===== config.mk =====
export PLATFORM = ihp-sg13g2
export DESIGN_NAME = seq_pattern_tx
export DESIGN_NICKNAME = d
export VERILOG_FILES = /design/src/rtl/seq_pkg.sv /design/src/rtl/seq_bit_shifter.sv /design/src/rtl/seq_pattern_tx.sv
export SDC_FILE = /design/constraint.sdc
export NUM_CORES = 1
export LEC_CHECK = 0
export BUFFER_PORTS_ARGS = -buffer_cell sg13g2_buf_2
export CAP_MARGIN = 20
export CORE_AREA = 22 22 85 88
export CTS_BUF_LIST = sg13g2_buf_4 sg13g2_buf_8
export DETAILED_ROUTE_END_ITERATION = 10
export DIE_AREA = 0 0 107 110
export PLACE_DENSITY = 0.65
export REMOVE_ABC_BUFFERS = 1
export SYNTH_ARGS = -nofsm -noshare
export SYNTH_HDL_FRONTEND = slang
export SYNTH_HIERARCHICAL = 1
export SYNTH_SLANG_ARGS = --single-unit

===== constraint.sdc =====
create_clock -name clk -period 1.9 [get_ports clk]
set_input_delay 0.285 -clock clk [delete_from_list [all_inputs] [get_ports clk]]
set_output_delay 0.285 -clock clk [all_outputs]
set_load 0.02 [all_outputs]

===== src/rtl/seq_pkg.sv =====
// Shared types and constants for the serial pattern transmitter.
package seq_pkg;

    typedef enum logic [1:0] {
        StIdle,
        StShift,
        StParity,
        StDone
    } state_e;

    localparam logic [3:0] DEFAULT_PATTERN = 4'b1000;

    function automatic int unsigned cnt_width(input int unsigned pat_w);
        return $clog2(pat_w + 1);
    endfunction

endpackage


===== src/rtl/seq_bit_shifter.sv =====
// Rotating pattern register plus bit-index counter; flags the last bit of a repetition.
// Optional parity output when SEQTX_PARITY_EN is defined.
module seq_bit_shifter
    import seq_pkg::*;
#(
    parameter int unsigned PAT_W = 4
) (
    input  logic             clk,
    input  logic             rst,
    input  logic             load,
    input  logic             shift,
    input  logic [PAT_W-1:0] pattern,
    output logic             bit_out,
    output logic             last_bit
`ifdef SEQTX_PARITY_EN
    ,
    output logic             parity
`endif
);
    localparam int unsigned CNT_W = cnt_width(PAT_W);

    logic [PAT_W-1:0] sr_q, sr_d;
    logic [CNT_W-1:0] idx_q, idx_d;

    // Rotating rather than shifting restores the pattern after each repetition.
    always_comb begin
        sr_d  = sr_q;
        idx_d = idx_q;
        if (load) begin
            sr_d  = pattern;
            idx_d = '0;
        end else if (shift) begin
            sr_d  = {sr_q[PAT_W-2:0], sr_q[PAT_W-1]};
            idx_d = last_bit ? '0 : idx_q + CNT_W'(1);
        end
    end

    always_ff @(posedge clk) begin
        if (rst) begin
            sr_q  <= '0;
            idx_q <= '0;
        end else begin
            sr_q  <= sr_d;
            idx_q <= idx_d;
        end
    end

    assign bit_out  = sr_q[PAT_W-1];
    assign last_bit = (idx_q == CNT_W'(PAT_W - 1));
`ifdef SEQTX_PARITY_EN
    assign parity   = ^sr_q;
`endif

endmodule


===== src/rtl/seq_pattern_tx.sv =====
// Serial pattern transmitter: sends a pattern MSB-first, reps+1 times back-to-back.
// Define SEQTX_PARITY_EN to append an even-parity bit after every repetition.
module seq_pattern_tx
    import seq_pkg::*;
#(
    parameter int unsigned PAT_W = 4,
    parameter int unsigned REP_W = 4
) (
    input  logic             clk,
    input  logic             rst,
    input  logic             s_valid,
    output logic             s_ready,
    input  logic [PAT_W-1:0] s_pattern,
    input  logic [REP_W-1:0] s_reps,
    output logic             dout,
    output logic             dout_valid,
    output logic             busy,
    output logic             done
);
    state_e           state_q, state_d;
    logic [REP_W-1:0] rep_q, rep_d;
    logic [REP_W-1:0] reps_q, reps_d;
    logic             accept;
    logic             rep_last;
    logic             bit_out;
    logic             last_bit;
`ifdef SEQTX_PARITY_EN
    logic             parity;
`endif

    assign accept   = s_valid && (state_q == StIdle || state_q == StDone);
    assign rep_last = (rep_q == reps_q);

    seq_bit_shifter #(
        .PAT_W(PAT_W)
    ) u_shifter (
        .clk     (clk),
        .rst     (rst),
        .load    (accept),
        .shift   (state_q == StShift),
        .pattern (s_pattern),
        .bit_out (bit_out),
        .last_bit(last_bit)
`ifdef SEQTX_PARITY_EN
        ,
        .parity  (parity)
`endif
    );

    always_ff @(posedge clk) begin
        if (rst) begin
            state_q <= StIdle;
            rep_q   <= '0;
            reps_q  <= '0;
        end else begin
            state_q <= state_d;
            rep_q   <= rep_d;
            reps_q  <= reps_d;
        end
    end

    always_comb begin
        state_d = state_q;
        rep_d   = rep_q;
        reps_d  = reps_q;
        unique case (state_q)
            StIdle, StDone: begin
                if (s_valid) begin
                    state_d = StShift;
                    rep_d   = '0;
                    reps_d  = s_reps;
                end else begin
                    state_d = StIdle;
                end
            end
            StShift: begin
                if (last_bit) begin
`ifdef SEQTX_PARITY_EN
                    state_d = StParity;
`else
                    if (rep_last) begin
                        state_d = StDone;
                    end else begin
                        rep_d = rep_q + REP_W'(1);
                    end
`endif
                end
            end
`ifdef SEQTX_PARITY_EN
            StParity: begin
                if (rep_last) begin
                    state_d = StDone;
                end else begin
                    state_d = StShift;
                    rep_d   = rep_q + REP_W'(1);
                end
            end
`endif
            default: state_d = StIdle;
        endcase
    end

    always_comb begin
        dout       = 1'b0;
        dout_valid = 1'b0;
        busy       = 1'b0;
        done       = 1'b0;
        s_ready    = 1'b0;
        unique case (state_q)
            StIdle: s_ready = 1'b1;
            StShift: begin
                dout       = bit_out;
                dout_valid = 1'b1;
                busy       = 1'b1;
            end
`ifdef SEQTX_PARITY_EN
            StParity: begin
                dout       = parity;
                dout_valid = 1'b1;
                busy       = 1'b1;
            end
`endif
            StDone: begin
                done    = 1'b1;
                s_ready = 1'b1;
            end
            default: ;
        endcase
    end

endmodule

==> results of run 1 <==
## worst paths after layout
check             cells after the start          startpoint  slack, ns                  to
hold reg to reg                       1  u_shifter/idx_q[2]       0.28  u_shifter/idx_q[2]
setup reg to reg                      7          state_q[0]       0.69   u_shifter/sr_q[3]
hold / removal                        2                 rst       0.27   u_shifter/sr_q[2]
setup / recovery                      5          state_q[1]       0.61                dout
## report_power, final
part	internal [W]	total, W	switching, W
Combinational	0.0000316	0.0000707	0.0000390
Clock	0.000101	0.000186	0.0000850
Sequential	0.000503	0.000510	0.00000764
Total	0.000636	0.000767	0.000132
## critical path: stages (launching register included)
cell	delay [ns]
dfrbpq_1	0.21
nand2b_1	0.15
inv_2	0.10
buf_2	0.15
and2_1	0.11
buf_2	0.09
## state kept, by name, indices dropped and copies added, names as in the netlist
name / cells
reps_q: 4
u_shifter/idx_q: 3
u_shifter/sr_q: 4
state_q: 2
rep_q: 4
## layout make-up
class	instances	share of cell area, %
flip-flops and latches	17	40.8
tie cells	17	6.05
clock buffers	5	3.56
multi-input cells	77	39.5
inverters	5	1.42
clock inverters	3	0.801
repair buffers	18	7.83
## Yosys cell counts, types with 4 or more instances
| cell type | n |
|---|---|
| and3_1 | 4 |
| and2_1 | 4 |
| inv_1 | 4 |
| nand2_1 | 11 |
| o21ai_1 | 8 |
| nor2_1 | 8 |
| nand2b_1 | 5 |
| xor2_1 | 5 |
| mux2_1 | 5 |
| nand3_1 | 10 |
| a21oi_1 | 6 |
| dfrbpq_1 | 17 |
## per-layer routing
layer	global-route usage, %	vias to the layer above	share of wire, %
Metal1	-	426	-
Metal2	9.76	322	59
Metal3	5.19	14	39
Metal4	0	0	2.8
Metal5	0	-	0
## cell usage in the layout (no fill, tap or decap)
cell type and n:
nand2_1 11, or3_1 1, inv_2 1, inv_1 7, a221oi_1 1, tiehi 17
o21ai_1 8, mux2_1 5, nor2_1 8, and3_1 4, xnor2_1 2, or4_1 3
dfrbpq_1 17, nand2b_1 5, or2_2 1, and2_1 4, xor2_1 5, a21oi_1 6
buf_2 16, buf_4 5, nor4_2 1, nor4_1 2, nand3_1 10, buf_1 2
## through the flow
step / instances / area (sq um) / utilization, % / hold WS, ns / setup WS, ns
floorplan: 116 / 1790 / - / 0.260 / 0.763
global placement: 134 / 1950 / 48.3 / 0.277 / 0.778
detailed placement: 134 / 1950 / 48.3 / 0.273 / 0.707
CTS: 142 / 2040 / 50.5 / 0.260 / 0.596
global route: 142 / 2040 / 50.5 / 0.264 / 0.504
finish: 142 / 2040 / 50.5 / 0.267 / 0.612
## logic make-up (layout without fill, tap and decap cells)
| kind of cell | Yosys count | count (layout) |
|---|---|---|
| AOI/OAI and AO/OA | 15 | 15 |
| muxes | 5 | 5 |
| and+or+nand+nor | 50 | 50 |
| DFF | 17 | 17 |
| xor gates and xnor gates | 7 | 7 |
| other | 2 | 17 |
| buffers and inverters | 8 | 31 |
==> out/results.txt, run 1 <==
The pin count of the biggest net entering global routing was 9; the peak fanout along the critical path was 8. Area of the mapped netlist: 1730 sq um. The min-delay analysis places its worst path in the category in2reg. TritonCTS built the clock tree.

The floorplan step defined a die boundary enclosing 11800 sq um. Headroom to the max-slew limit came out at 88.2%. Setup violations remaining at the end of the flow were counted as 0. The worst path in the final design needs a cycle of 1.29 ns, including I/O delays and setup. The logs give 0.19 ns for the insertion delay to the later sink of the worst-skew pair and 4040 sq um for the core box area. After global routing the overflow that remains totals 0. The run gives 777 MHz as the maximum achievable frequency.

The cell taking the most area after synthesis was dfrbpq_1. The main combinational cell family by area after synthesis was simple AND/OR/NAND/NOR gates. Across the whole layout, storage elements account for 833 sq um. Per-cell via count in the routed design: 5.37. The final estimated routing congestion in global placement was 0.490; the total of hold buffers inserted after clock tree synthesis was 0. The tools report the routed wire length as 2790 microns. The flow inserted 0 tap cells. Measured along the x axis, the die boundary spans 107 microns. Ranked by total cell area, the synthesized netlist is headed by dfrbpq_1 (48%), mux2_1 (5.3%), nand3_1 (5.3%). Summing the areas of all compound-gate instances in the mapped netlist gives 8.19% of the synthesized area.

For this run, the detailed router's first-pass iteration total came to 4. STA puts the critical path data required time at 1.62 ns. Number of antenna violations at the first check in global routing: 0. IR analysis of the VDD net gives a maximum drop of 5540 uV. In the finished design, the share of the clock period the worst path needs comes to 67.8%.

Sequential cells were found to cover 48.2% of the synthesized design area. The first-pass GRT wire length was 4450 microns; the antenna diode instance count was 0. After detailed routing, the wire length on Metal2 is 1640 microns. The net count of the finished layout is 152. Dominant register cell in the synthesized netlist: dfrbpq_1.

Clock tree synthesis inserted a total of 5 buffers. Between clock sinks in the finished design, the worst skew comes to 0.00433 ns. Overall track demand over capacity in global routing: 3.61%. In the routed design, unresolved DRC markers number 0.

The average cell area after synthesis is 16.6 sq um. The run finished with clean final reports. The root buffer cell chosen for the clock tree is buf_4. The logs give 17 for the total clock sinks and 0 for the count of endpoints failing hold in the final timing report.

During synthesis, Yosys emitted a total of 4 warnings. The post-synthesis to final-layout area growth was 18.1%. The logs give 765 for the via count of the first global-routing pass and 130 nW for the leakage component of the power.

The run gives 0 as the remaining number of nets flagged by the antenna check after routing. Multiplexer cells account for 5.25% of the synthesized area. Wire segments on Metal4 add up to 79 microns in the final route. For this block, the initial DRC count from the detailed router was 68. The final number of max-transition violations was 0. Power comes to 0.000767 W. Once detailed placement completed, the half-perimeter wirelength came to 2170 microns. In this run, post-CTS repair resized a total of 0 instances. Setup repair after global routing left no endpoint under its margin. The clock passes through at most 2 buffers. The worst setup path is of the reg2out kind.

The floorplan has 17 rows. The via count is 762, and the share of the synthesized netlist area taken by xor and xnor gates is 5.88%. After clock tree synthesis, the clock-pin slew on the worst setup and hold paths is 0.04 ns.

The area share of the largest cell type after synthesis is 48.2%, and the count of unique library cells instantiated by Yosys is 24. The multi-input combinational cells in the finished layout cover a total of 806 sq um. The transition at the pin with the smallest max-transition slack is 0.296 ns. After synthesis the netlist holds a flip-flop and latch count of 17. Max-cap violations in this run came to 0. The filler cell count in the final layout was 254. The power per unit of standard cell area is 376 nW/um^2. After Yosys synthesis, and, or, nand and nor cells account for 27.3% of the synthesized area. The length of routed Metal3 wiring is 1080 microns. The tools report the startpoint kind of the worst setup timing path as a register.

During I/O placement, the number of pins put on the boundary was 16. The tools report the number of max-fanout violations in the final report as 0. The tools report the capturing element type of the critical path as an output pin. Dividing the detail-routed wire length by the instance count gives 19.7 microns.

Port buffering added 15 buffers. The H-tree was split into 2 levels. The cell count after synthesis came out at 104.

The die height is 110 microns, and the final total negative setup slack is 0 ns. After clock tree synthesis, the setup repair step added 0 buffers. The post-route netlist has 16.9% of its cells at a drive strength greater than 1. The tools report the data arrival time of the worst path as 1.00 ns.

The run gives 42.7% as the initial core utilization.
(Power assumes the default switching activity.)
==> inputs of run 2 (changes only) <==
==> constraint.sdc (replaced) <==
create_clock -name clk -period 1.3 [get_ports clk]
set_input_delay 0.195 -clock clk [delete_from_list [all_inputs] [get_ports clk]]
set_output_delay 0.195 -clock clk [all_outputs]
set_load 0.02 [all_outputs]
==> out/results.txt, run 2 (synthesized netlist as in run 1, its figures left out) <==
Once the floorplan was initialized, standard cells occupied 42.7% of the core. The count of endpoints failing hold in the final timing report is 0, and the clock transition at the registers of the reported paths is 0.04 ns. Broken down by cell family, the worst path's largest delay share belongs to buffers and inverters. Global-route track usage on Metal2: 9.97%. The run gives 0 as the number of max-fanout violations in the final report. TritonCTS created 5 clock buffers.

The run gives 0.178 ns as the worst hold slack. Number of setup violations in the final report: 0. The design internal power is 0.000930 W. Global routing used 5.35% of the available Metal3 tracks.

The Metal4 track demand over resource came out at 0%. The run gives 9.2% as the combinational share of power. Traced cell by cell, the critical path runs through nand2b_1 > inv_2 > buf_2 > buf_1 > buf_2. The floorplan step set the die height to 110 microns. The run gives 9 as the pin count of the biggest net entering global routing. 16 I/O pins were placed. In this run the core area contains 17 standard-cell rows. Count of buffer and inverter cells on the critical path: 4. The switching component of the power was 0.000190 W; the required time reported for the critical path endpoint was 1.11 ns. The portion of the clock cycle consumed by the worst path in the final layout was 88.9%; the CTS H-tree depth was 2. The headroom to the max-slew limit was 88.2%. In this run the worst hold path is classified as in2reg.

At the end of routability-driven placement, the weighted congestion stood at 0.490. Clock skew on the completed layout was measured at 0.00241 ns. Clock root buffer: buf_4. After legalization and detailed placement, the total HPWL measured 2110 microns.

The sequential group share of total power is 66.6%. The clock share of power is 24.1%. In the final layout, the share of cells above drive strength 1 is 17.5%.

The tools report the source of the worst hold timing path as rst. The number of violations reported at the end of detailed-routing iteration 0 was 53. The run gives 4320 uV as the maximum vdd ir drop. The tapcell count was 0. The final total negative setup slack was 0 ns; the residual overflow from global routing was 0.

The tools report the number of DRC violations after detailed routing as 0. The peak fanout along the critical path was 8. The most critical setup path has its startpoint at state_q[1]. The first global-routing pass estimated 4570 microns of wire. The die extent in x came out at 107 microns. After detailed routing, the Metal3 layer carries 1100 microns of wire.

Net switching is 16.9% of the power. The largest stage delay on the critical path works out to 0.22 ns. The repair_antennas step left the layout with diodes totalling 0.

Global routing used 3.70% of the available tracks. After detailed routing, the average wire length per cell comes to 19.1 microns. The detailed router put a total of 1570 microns of wire on Metal2. The insertion delay to the later sink of the worst-skew pair was 0.18 ns. The total area inside the core boundary comes to 4040 sq um. Via count of the first global-routing pass: 810. The detailed router placed 751 vias in this run. For the final number of max-transition violations, the log shows 0.

The per-cell via count in the routed design is 5.25, and the leakage component of the power is 130 nW. The worst setup path is of the reg2out kind. Counting stages on the worst path, the most repeated cell is buf_2. Power per unit of standard cell area: 546 nW/um^2. The final critical path time including I/O delays and setup was 1.16 ns; the total clock sinks was 17.

Maximum achievable frequency: 865 MHz. The die area was 11800 sq um. The worst setup path is launched from a register. Max-cap violations in this run came to 0.

The slowest stage of the critical path is the dfrbpq_1 cell. The worst reg2reg path startpoint is state_q[1]. The wire length on Metal4 is 52 microns, and the remaining number of nets flagged by the antenna check after routing is 0.

Before CTS, the worst setup slack after placement is 0.132 ns. TritonCTS built the clock tree. Compared with the post-synthesis result, the final layout area differs by 18.7%. After detailed routing, the total wire length is 2730 microns. In this run, post-CTS repair resized a total of 0 instances.

For the number of iterations in the first detailed-routing pass, the log shows 4. Count of input and output buffers: 15. The run finished with clean final reports. Data arrival time of the worst path: 0.96 ns.

In the layout the commonest cells are dfrbpq_1 (17), tiehi (17), buf_2 (16). In the post-route analysis, the smallest setup slack over all paths is 0.144 ns. For the pin with the worst max-slew slack, the measured transition is 0.295 ns. The layer with the highest usage after global routing is Metal2. The number of hold buffers added after CTS was 0. Setup repair after global routing left no endpoint under its margin.

The number of antenna violations at the first check in global routing is 0, and the count of buffers added by post-CTS timing repair for setup is 0. The largest registers in the layout are rep_q: 4 flops, reps_q: 4 flops, u_shifter/sr_q: 4 flops. No sink is reached through more buffers than the 2 on the longest clock path.

The worst setup path is captured at an output pin. The net count of the finished layout is 153.
-- run 2: power groups by stage --
stage	logic (W)	clock network, W	registers, W
detailed placement	0.000102	0	0.000754
finish	0.000103	0.000270	0.000746
global route	0.000117	0.000301	0.000747
CTS	0.000103	0.000281	0.000746
floorplan	0.0000688	0	0.000750
global placement	0.000101	0	0.000753
-- run 2: metal layers --
metal	vias to the layer above	share of wire [%]
Metal1	429	-
Metal3	9	40
Metal2	313	58
Metal4	0	1.9
Metal5	-	0
-- run 2: worst reg2reg max path, stage by stage (launching register included) --
cell and delay (ns):
dfrbpq_1 0.23, xnor2_1 0.24, nand2_2 0.15, inv_1 0.06, buf_1 0.15, nand2b_1 0.09
o21ai_1 0.05, nor2_1 0.04
-- run 2: area by class of cell --
type	count	area [sq um]
tie cells	17	123
clock buffers	5	72.6
fillers	247	1990
clock inverters	3	16.3
flip-flops and latches	17	833
repair buffers	19	167
multi-input cells	77	809
inverters	5	29.0
-- run 2: final timing paths --
path                             end  slack [ns]  depth (start not counted)
setup reg to reg   u_shifter/sr_q[0]        0.16                          7
hold reg to reg   u_shifter/idx_q[2]        0.28                          1
setup / recovery          dout_valid        0.14                          5
hold / removal     u_shifter/sr_q[2]        0.18                          2
-- run 2: metrics by stage --
| step | utilization (%) | cell area (sq um) | instances | power (W) |
|---|---|---|---|---|
| after global routing | 50.7 | 2050 | 143 | 0.00117 |
| after detailed placement | 48.4 | 1960 | 135 | 0.000855 |
| after CTS | 50.6 | 2040 | 143 | 0.00113 |
| final | 50.7 | 2050 | 143 | 0.00112 |
| after floorplan | - | 1790 | 116 | 0.000819 |
| after global placement | 48.4 | 1960 | 135 | 0.000854 |
==> inputs of run 3 (changes only) <==
--- a/config.mk
+++ b/config.mk
@@ -11,6 +11,7 @@
 export CTS_BUF_LIST = sg13g2_buf_4 sg13g2_buf_8
 export DETAILED_ROUTE_END_ITERATION = 10
 export DIE_AREA = 0 0 107 110
+export MAX_ROUTING_LAYER = Metal4
 export PLACE_DENSITY = 0.65
 export REMOVE_ABC_BUFFERS = 1
 export SYNTH_ARGS = -nofsm -noshare
==> constraint.sdc (replaced) <==
create_clock -name clk -period 1.1 [get_ports clk]
set_input_delay 0.165 -clock clk [delete_from_list [all_inputs] [get_ports clk]]
set_output_delay 0.165 -clock clk [all_outputs]
set_load 0.02 [all_outputs]
==> out/results.txt, run 3 (synthesized netlist as in run 1, its figures left out) <==
After the last flow step, the layout net total stands at 158. 0 antenna diodes ended up in the layout. The reported max-cap violation count was 0; the estimated wirelength of the detail-placed design was 2260 microns.

The residual overflow from global routing was 0. The first detailed-routing pass took 2 iterations. The routed wire length is 2840 microns. The run gives 0 as the total of hold buffers inserted after clock tree synthesis. Count of buffer and inverter cells on the critical path: 0. For the remaining number of nets flagged by the antenna check after routing, the log shows 0. Clock transition at the registers of the reported paths: 0.04 ns. Walking the worst path, the cells encountered are xor2_1 > nor4_2 > or4_1 > nand3_1. For the worst flop-to-flop path, the logic depth is 4. Of the total power, the share spent switching nets is 16.9%.

For the worst setup path, the data arrival time is 1.09 ns. The tools report the maximum vdd ir drop as 3290 uV. Cell internal power was estimated by the tool at 0.00111 W.

CTS saw 17 sinks. Summing all non-filler instances in the final layout gives an area of 2120 sq um. The worst register-to-register path begins at rep_q[1]. The length of routed Metal3 wiring was 1170 microns; the number of antenna violations at the first check in global routing was 0. Across all register-to-register paths, the minimum setup slack is 0.07 ns. The final estimated routing congestion in global placement was 0.604. In the final layout, the registers with the most flip-flops are rep_q: 4 flops, reps_q: 4 flops, u_shifter/sr_q: 4 flops.

The sequential group share of total power is 66.2%, and the number of max-fanout violations in the final report is 0. The startpoint identified for the worst hold timing path is rst. The worst hold path terminates at u_shifter/sr_q[3]. The clock network accounts for 23.8% of the total power. In the layout the commonest cells are tiehi (17), dfrbpq_1 (16), buf_2 (15). The count of endpoints failing hold in the final timing report was 0. The number of stages on the worst hold path works out to 2. The number of DRC violations after detailed routing is 0. Setup repair after global routing left no endpoint under its margin.

The analysis attributes to cell leakage a power of 129 nW. For the tapcell count, the log shows 0. For this design the total switching power over the nets is 0.000225 W.

Row generation in the floorplan step produced 17 rows. For the finished layout, the period the worst path requires is 1.03 ns. The power per unit of standard cell area came out at 629 nW/um^2.

In the routed layout, each cell is associated on average with a via count of 5.23. Of the cells placed in the final design, the portion with a size suffix greater than 1 is 18.2%. The run finished with clean final reports. Compared with the post-synthesis result, the final layout area differs by 22.5%. The number of top-level design ports was 16; the die height was 110 microns. Based on the critical path, the design can be clocked at up to 973 MHz.

In this run, the number of DRC markers left after iteration 0 of detailed routing was 31. The final number of max-transition violations came out at 0. The endpoint identified for the worst register-to-register timing path is rep_q[3]. The portion of the clock cycle consumed by the worst path in the final layout was 93.5%.

For the headroom to the max-slew limit, the log shows 88.1%. CTS built an H-tree with a depth of 2. The initial utilization of the core area, before any placement, comes to 42.7%. The detailed router placed 774 vias in this run. Count of input and output buffers: 15.

The tools report the insertion delay to the later sink of the worst-skew pair as 0.18 ns. The wire length per cell was 19.2 microns. Leaving out fill and tap cells, the most frequent cell in the layout is tiehi. The die area is 11800 sq um, and the overall track demand over capacity in global routing is 5.14%. Hold is met by 0.148 ns. For the final worst clock skew, the log shows 0.00108 ns. STA classifies the critical path startpoint as a register. The via count of the first global-routing pass is 803, and the post-route Metal2 wirelength is 1660 microns.

The core box area is 4040 sq um. The multi-input gate area in the final layout was 822 sq um. The die is 107 microns wide. In this run, the combinational gates consume 10.0% of the power. The slowest stage of the critical path is the nor4_2 cell.

The transition at the pin with the smallest max-transition slack works out to 0.298 ns. Of all nets on the critical path, the largest fanout is 7. Counting along the longest clock path gives a buffer depth of 2. The path class of the tightest hold or removal check is in2reg. The critical path is of the reg2reg type. Clock root buffer: buf_4. The worst setup path is captured at a register. On the worst path, the slowest cell contributes a delay of 0.29 ns. For the total CTS buffers, the log shows 5. Setup violations remaining at the end of the flow were counted as 0. For the pin count of the biggest net entering global routing, the log shows 9. At the worst endpoint, the required time is 1.16 ns.

In the final layout, flip-flops and latches occupy 835 sq um. The tools report the filler cell count in the final layout as 233. TritonCTS built the clock tree.

The wire length on Metal4 was 13 microns; the first-pass GRT wire length was 4640 microns. Post-detailed-placement cell area: 1970 sq um. On the critical path the largest part of the delay comes from simple AND/OR/NAND/NOR gates.
[run 3: metal layers]
metal	track usage [%]	share of wire (%)	vias to the layer above
Metal5	-	0	-
Metal2	9.52	58	328
Metal4	0	0.46	0
Metal3	5.73	41	4
Metal1	-	-	442
[run 3: layout make-up]
| type | instances | area share, % |
|---|---|---|
| Sequential cell | 17 | 39.5 |
| Multi-Input combinational cell | 77 | 38.9 |
| Timing Repair Buffer | 24 | 10.3 |
| Tie cell | 17 | 5.83 |
| Clock buffer | 5 | 3.43 |
| Inverter | 5 | 1.37 |
| Clock inverter | 3 | 0.772 |
[run 3: worst max path at each step]
stage	start	end	cells after the start
3_3_place_gp	state_q[1]	u_shifter/sr_q[2]	7
4_1_cts	state_q[1]	busy	5
2_1_floorplan	state_q[1]	u_shifter/idx_q[2]	5
5_1_grt	rep_q[1]	rep_q[3]	4
6_report	rep_q[1]	rep_q[3]	4
3_5_place_dp	state_q[1]	u_shifter/sr_q[0]	7
[run 3: power groups by stage]
stage	Clock (W)	Sequential, W	Combinational [W]
after floorplan	0	0.000887	0.0000813
after global placement	0	0.000890	0.000121
after detailed placement	0	0.000890	0.000123
after CTS	0.000332	0.000881	0.000127
after global routing	0.000353	0.000883	0.000147
final	0.000316	0.000881	0.000134
[run 3: through the flow]
| step | total power, W | utilization (%) | setup TNS [ns] | instances | setup WS [ns] |
|---|---|---|---|---|---|
| floorplan | 0.000968 | - | -0.181 | 116 | -0.0369 |
| CTS | 0.00134 | 51.3 | 0 | 146 | 0.00549 |
| global placement | 0.00101 | 48.8 | 0 | 137 | 0.0750 |
| finish | 0.00133 | 52.4 | 0 | 148 | 0.0719 |
| detailed placement | 0.00101 | 48.8 | 0 | 137 | 0.0318 |
| global route | 0.00138 | 52.4 | 0 | 148 | 0.00110 |
[run 3: what timing repair did]
item,4_1_cts,5_1_grt
gates resized for setup,1,4
hold endpoints to repair,0,0
pin swaps,0,2
setup buffers,1,2
setup endpoints to repair,3,9
[run 3: worst reg2reg max path: cells and delay by family, from the launching register on]
kind | cells | stage delay, ns
XOR/XNOR | 1 | 0.14
AND/OR/NAND/NOR | 3 | 0.53
flip-flops | 1 | 0.24
